## src/rtl/stream_pkg.sv

```systemverilog
// Shared types and constants for the stream checker and its LFSR.
package stream_pkg;

  // Checker control states.
  typedef enum logic [1:0] {
    ST_IDLE = 2'd0,
    ST_RUN  = 2'd1,
    ST_DONE = 2'd2
  } state_t;

  localparam int LFSR_W = 16;

  // Fibonacci taps 16,14,13,11 expressed as a mask over q[15:0].
  localparam logic [LFSR_W-1:0] LFSR_TAPS = 16'hB400;

  localparam logic [LFSR_W-1:0] DEFAULT_SEED = 16'hACE1;

  // XOR of the tapped bits; becomes the new LSB on each shift.
  function automatic logic lfsr_feedback(input logic [LFSR_W-1:0] q);
    return ^(q & LFSR_TAPS);
  endfunction

endpackage

```

## src/rtl/stream_lfsr.sv

```systemverilog
// 16-bit Fibonacci LFSR that shifts left while en is high.
module stream_lfsr
  import stream_pkg::*;
#(
  parameter logic [LFSR_W-1:0] SEED = DEFAULT_SEED
) (
  input  logic              clk,
  input  logic              rst,
  input  logic              en,
  output logic [LFSR_W-1:0] q
);

  logic [LFSR_W-1:0] r_q;
  logic [LFSR_W-1:0] w_q_next;

  assign w_q_next[0] = lfsr_feedback(r_q);

  genvar gi;
  generate
    for (gi = 1; gi < LFSR_W; gi++) begin : g_shift
      assign w_q_next[gi] = r_q[gi-1];
    end
  endgenerate

  // Load the seed on reset, otherwise advance only when enabled.
  always_ff @(posedge clk) begin
    if (!rst) begin
      r_q <= SEED;
    end else if (en) begin
      r_q <= w_q_next;
    end
  end

  assign q = r_q;

endmodule

```

## config.mk

```make
export PLATFORM = ihp-sg13g2
export DESIGN_NAME = stream_lfsr
export DESIGN_NICKNAME = d
export VERILOG_FILES = /design/src/rtl/stream_pkg.sv /design/src/rtl/stream_lfsr.sv
export SDC_FILE = /design/constraint.sdc
export NUM_CORES = 1
export LEC_CHECK = 0
export ABC_AREA = 0
export BUFFER_PORTS_ARGS = -buffer_cell sg13g2_buf_2
export CAP_MARGIN = 20
export CORE_AREA = 35 35 98 101
export CTS_CLUSTER_DIAMETER = 200
export DETAILED_ROUTE_END_ITERATION = 12
export DIE_AREA = 0 0 133 136
export GPL_TIMING_DRIVEN = 0
export PLACE_DENSITY = 0.67
export SETUP_SLACK_MARGIN = 0.1
export SYNTH_ARGS = -nofsm -noshare
export SYNTH_HDL_FRONTEND = slang
export SYNTH_SLANG_ARGS = --single-unit
```

## constraint.sdc

```tcl
create_clock -name clk -period 0.9 [get_ports clk]
set_input_delay 0.045 -clock clk [delete_from_list [all_inputs] [get_ports clk]]
set_output_delay 0.045 -clock clk [all_outputs]
set_load 0.02 [all_outputs]
```

==> results.yml <==
detailed_routing:
  drc: 0
  dr_wl_metal3_mm: 1.24
  wl_metal2_mm: 1.24
  avgViaCountPerCell: 4.61
  wl_metal4_um: 13
  firstDrtPassIters: 4
  drtIter0Drc: 28
  num_vias: 548
  wl_per_cell_um: 20.9
  wirelength_mm: 2.49
  drt.antenna.violating_nets: 0
synth:
  yosysSeqAreaShare_pct: 52.4
  yosys_register_bits: 16
  yosysWarnings: 1
  synth_top_area_share_pct: 52.4
  ys_types: 14
  synth.avg_cell_area_um2: 18.9
  yosys-top-cells-area: "dfrbpq_1, buf_1, buf_16"
  synthCells: 79
  syn-cell-area_um2: 1500
  yosysTopAreaCell: "dfrbpq_1"
floorplan:
  die-area_um2: 18100
  start_util_pct: 39.3
  n_tap_cell: 0
  pin_count: 19
  die_w_um: 133
  rows: 16
  core_um2: 3800
  die_height_um: 136
global_route:
  grt_pass1_wl_mm: 3.98
  grt_pass1_vias: 605
  grt-ovfl-total: 0
  track_usage_pct: 2.11
  grt_max_degree: 9
  antenna_found_initial: 0
final_layout:
  largest_reg_flops: 16
  final_util_pct: 48.0
  drive_above_1_share_pct: 24.4
  syn2layout_area_growth_pct: 22.1
  mostFrequentLayoutCell: "buf_2"
  nNetsFinal: 124
  final_cell_area_um2: 1830
  finalNonFillerCells: 119
  diodes: 0
  layout_common_cells: "buf_2, buf_1, dfrbpq_1, tiehi, and2_1"
worst_setup_path:
  start_kind: "flip-flop"
  arrival_ns: 0.59
  end_kind: "output port"
  cp_max_fo: 4
  r2r-start: "q[10]"
  crit_type: "reg -> out"
  critical_path.startpoint: "q[13]"
  worstPathRequired_ns: 0.85
timing:
  final.setup.tns_ns: 0
  fmax_mhz: 1570
  drv_fanout: 0
  setup_viol: 0
  rsz0062_at_grt: "no"
  slew_viol_final: 0
  finalCriticalPeriod_ns: 0.639
  setup_ws_ns: 0.261
  hold_viol_final: 0
  slew-limit-headroom_pct: 93.5
  fin_crit_sh_pct: 71.0
  worstMarginPinSlew_ns: 0.162
  skew_ns: 0.00430
  hold_ws_ns: 0.0530
clock_tree:
  cts_tree: "built"
  cts.sinks: 16
  clk_latency_ns: 0.19
  clockRootBuffer: "buf_2"
  cts_buffers: 5
  cts_hold_buf: 0
  clock_path_buffers: 2
  clk_pin_slew_worst_paths_ns: 0.05
  htree_levels: 2
  cts_resized: 0
  postCtsSetupRepairBufs: 0
hold_path:
  hp-class: "in -> reg"
  worstHoldStart: "rst"
pwr:
  ir_worst_vdd_mv: 8.65
  leakagePower_nw: 130
  pwr_density_cell_nw_per_um2: 813
  p_total_mw: 1.48
outcome:
  status: "completed"
placed_design:
  io_buffers: 17
  gp_congestion: 0.480
  post-place-cells: 114
  place_area_um2: 1780
  dp_hpwl_mm: 2.00
  dp_slack_ns: 0.161
flow_run:
  max_cap_violations: 0
## path summary, 6_finish.rpt
| kind | depth (start not counted) | to | slack, ns |
|---|---|---|---|
| setup / recovery | 2 | q[13] | 0.26 |
| hold / removal | 2 | q[0] | 0.05 |
| setup reg to reg | 3 | q[0] | 0.27 |
| hold reg to reg | 2 | q[15] | 0.33 |
## worst max-delay path: stages, from the launching register on
cell and delay, ns:
dfrbpq_1 0.23, buf_1 0.09, buf_2 0.10
## logic make-up (layout without fill, tap and decap cells)
group	after synthesis	after routing	share of synthesized area, %
AOI/OAI and AO/OA	1	1	0.726
xor gates and xnor gates	3	3	2.91
buffers and inverters	19	44	15.4
DFF	16	16	52.4
muxes	8	8	10.2
other	1	16	0.485
and+or+nand+nor	31	31	17.8
## cells in the mapped netlist
cell / instances
nor2_1: 1
dfrbpq_1: 16
nand2_1: 7
mux2_2: 4
and2_1: 9
a22oi_1: 1
nand3_1: 7
xnor2_1: 3
buf_8: 1
buf_16: 2
buf_1: 16
mux2_1: 4
nand2b_1: 7
tiehi: 1
## area by class of cell
type                            instances  area [um^2]
Sequential cell                        16          784
Buffer                                 19          230
Tie cell                               16          116
Timing Repair Buffer                   20          176
Multi-Input combinational cell         43          474
Clock buffer                            5         45.4
Fill cell                             244         1980
## report_power, final
part / switching (mW) / internal (mW)
sequential: 0.0241 / 0.988
combinational: 0.0929 / 0.113
clock: 0.156 / 0.110
## per-layer routing
layer   global-route usage, %  share of wire, %  up-vias
Metal5                      0                 0        -
Metal4                      0              0.52        0
Metal3                   3.83                50        6
Metal2                   4.69                50      224
Metal1                      -                 -      318
Power figures use the tool's default switching activity.
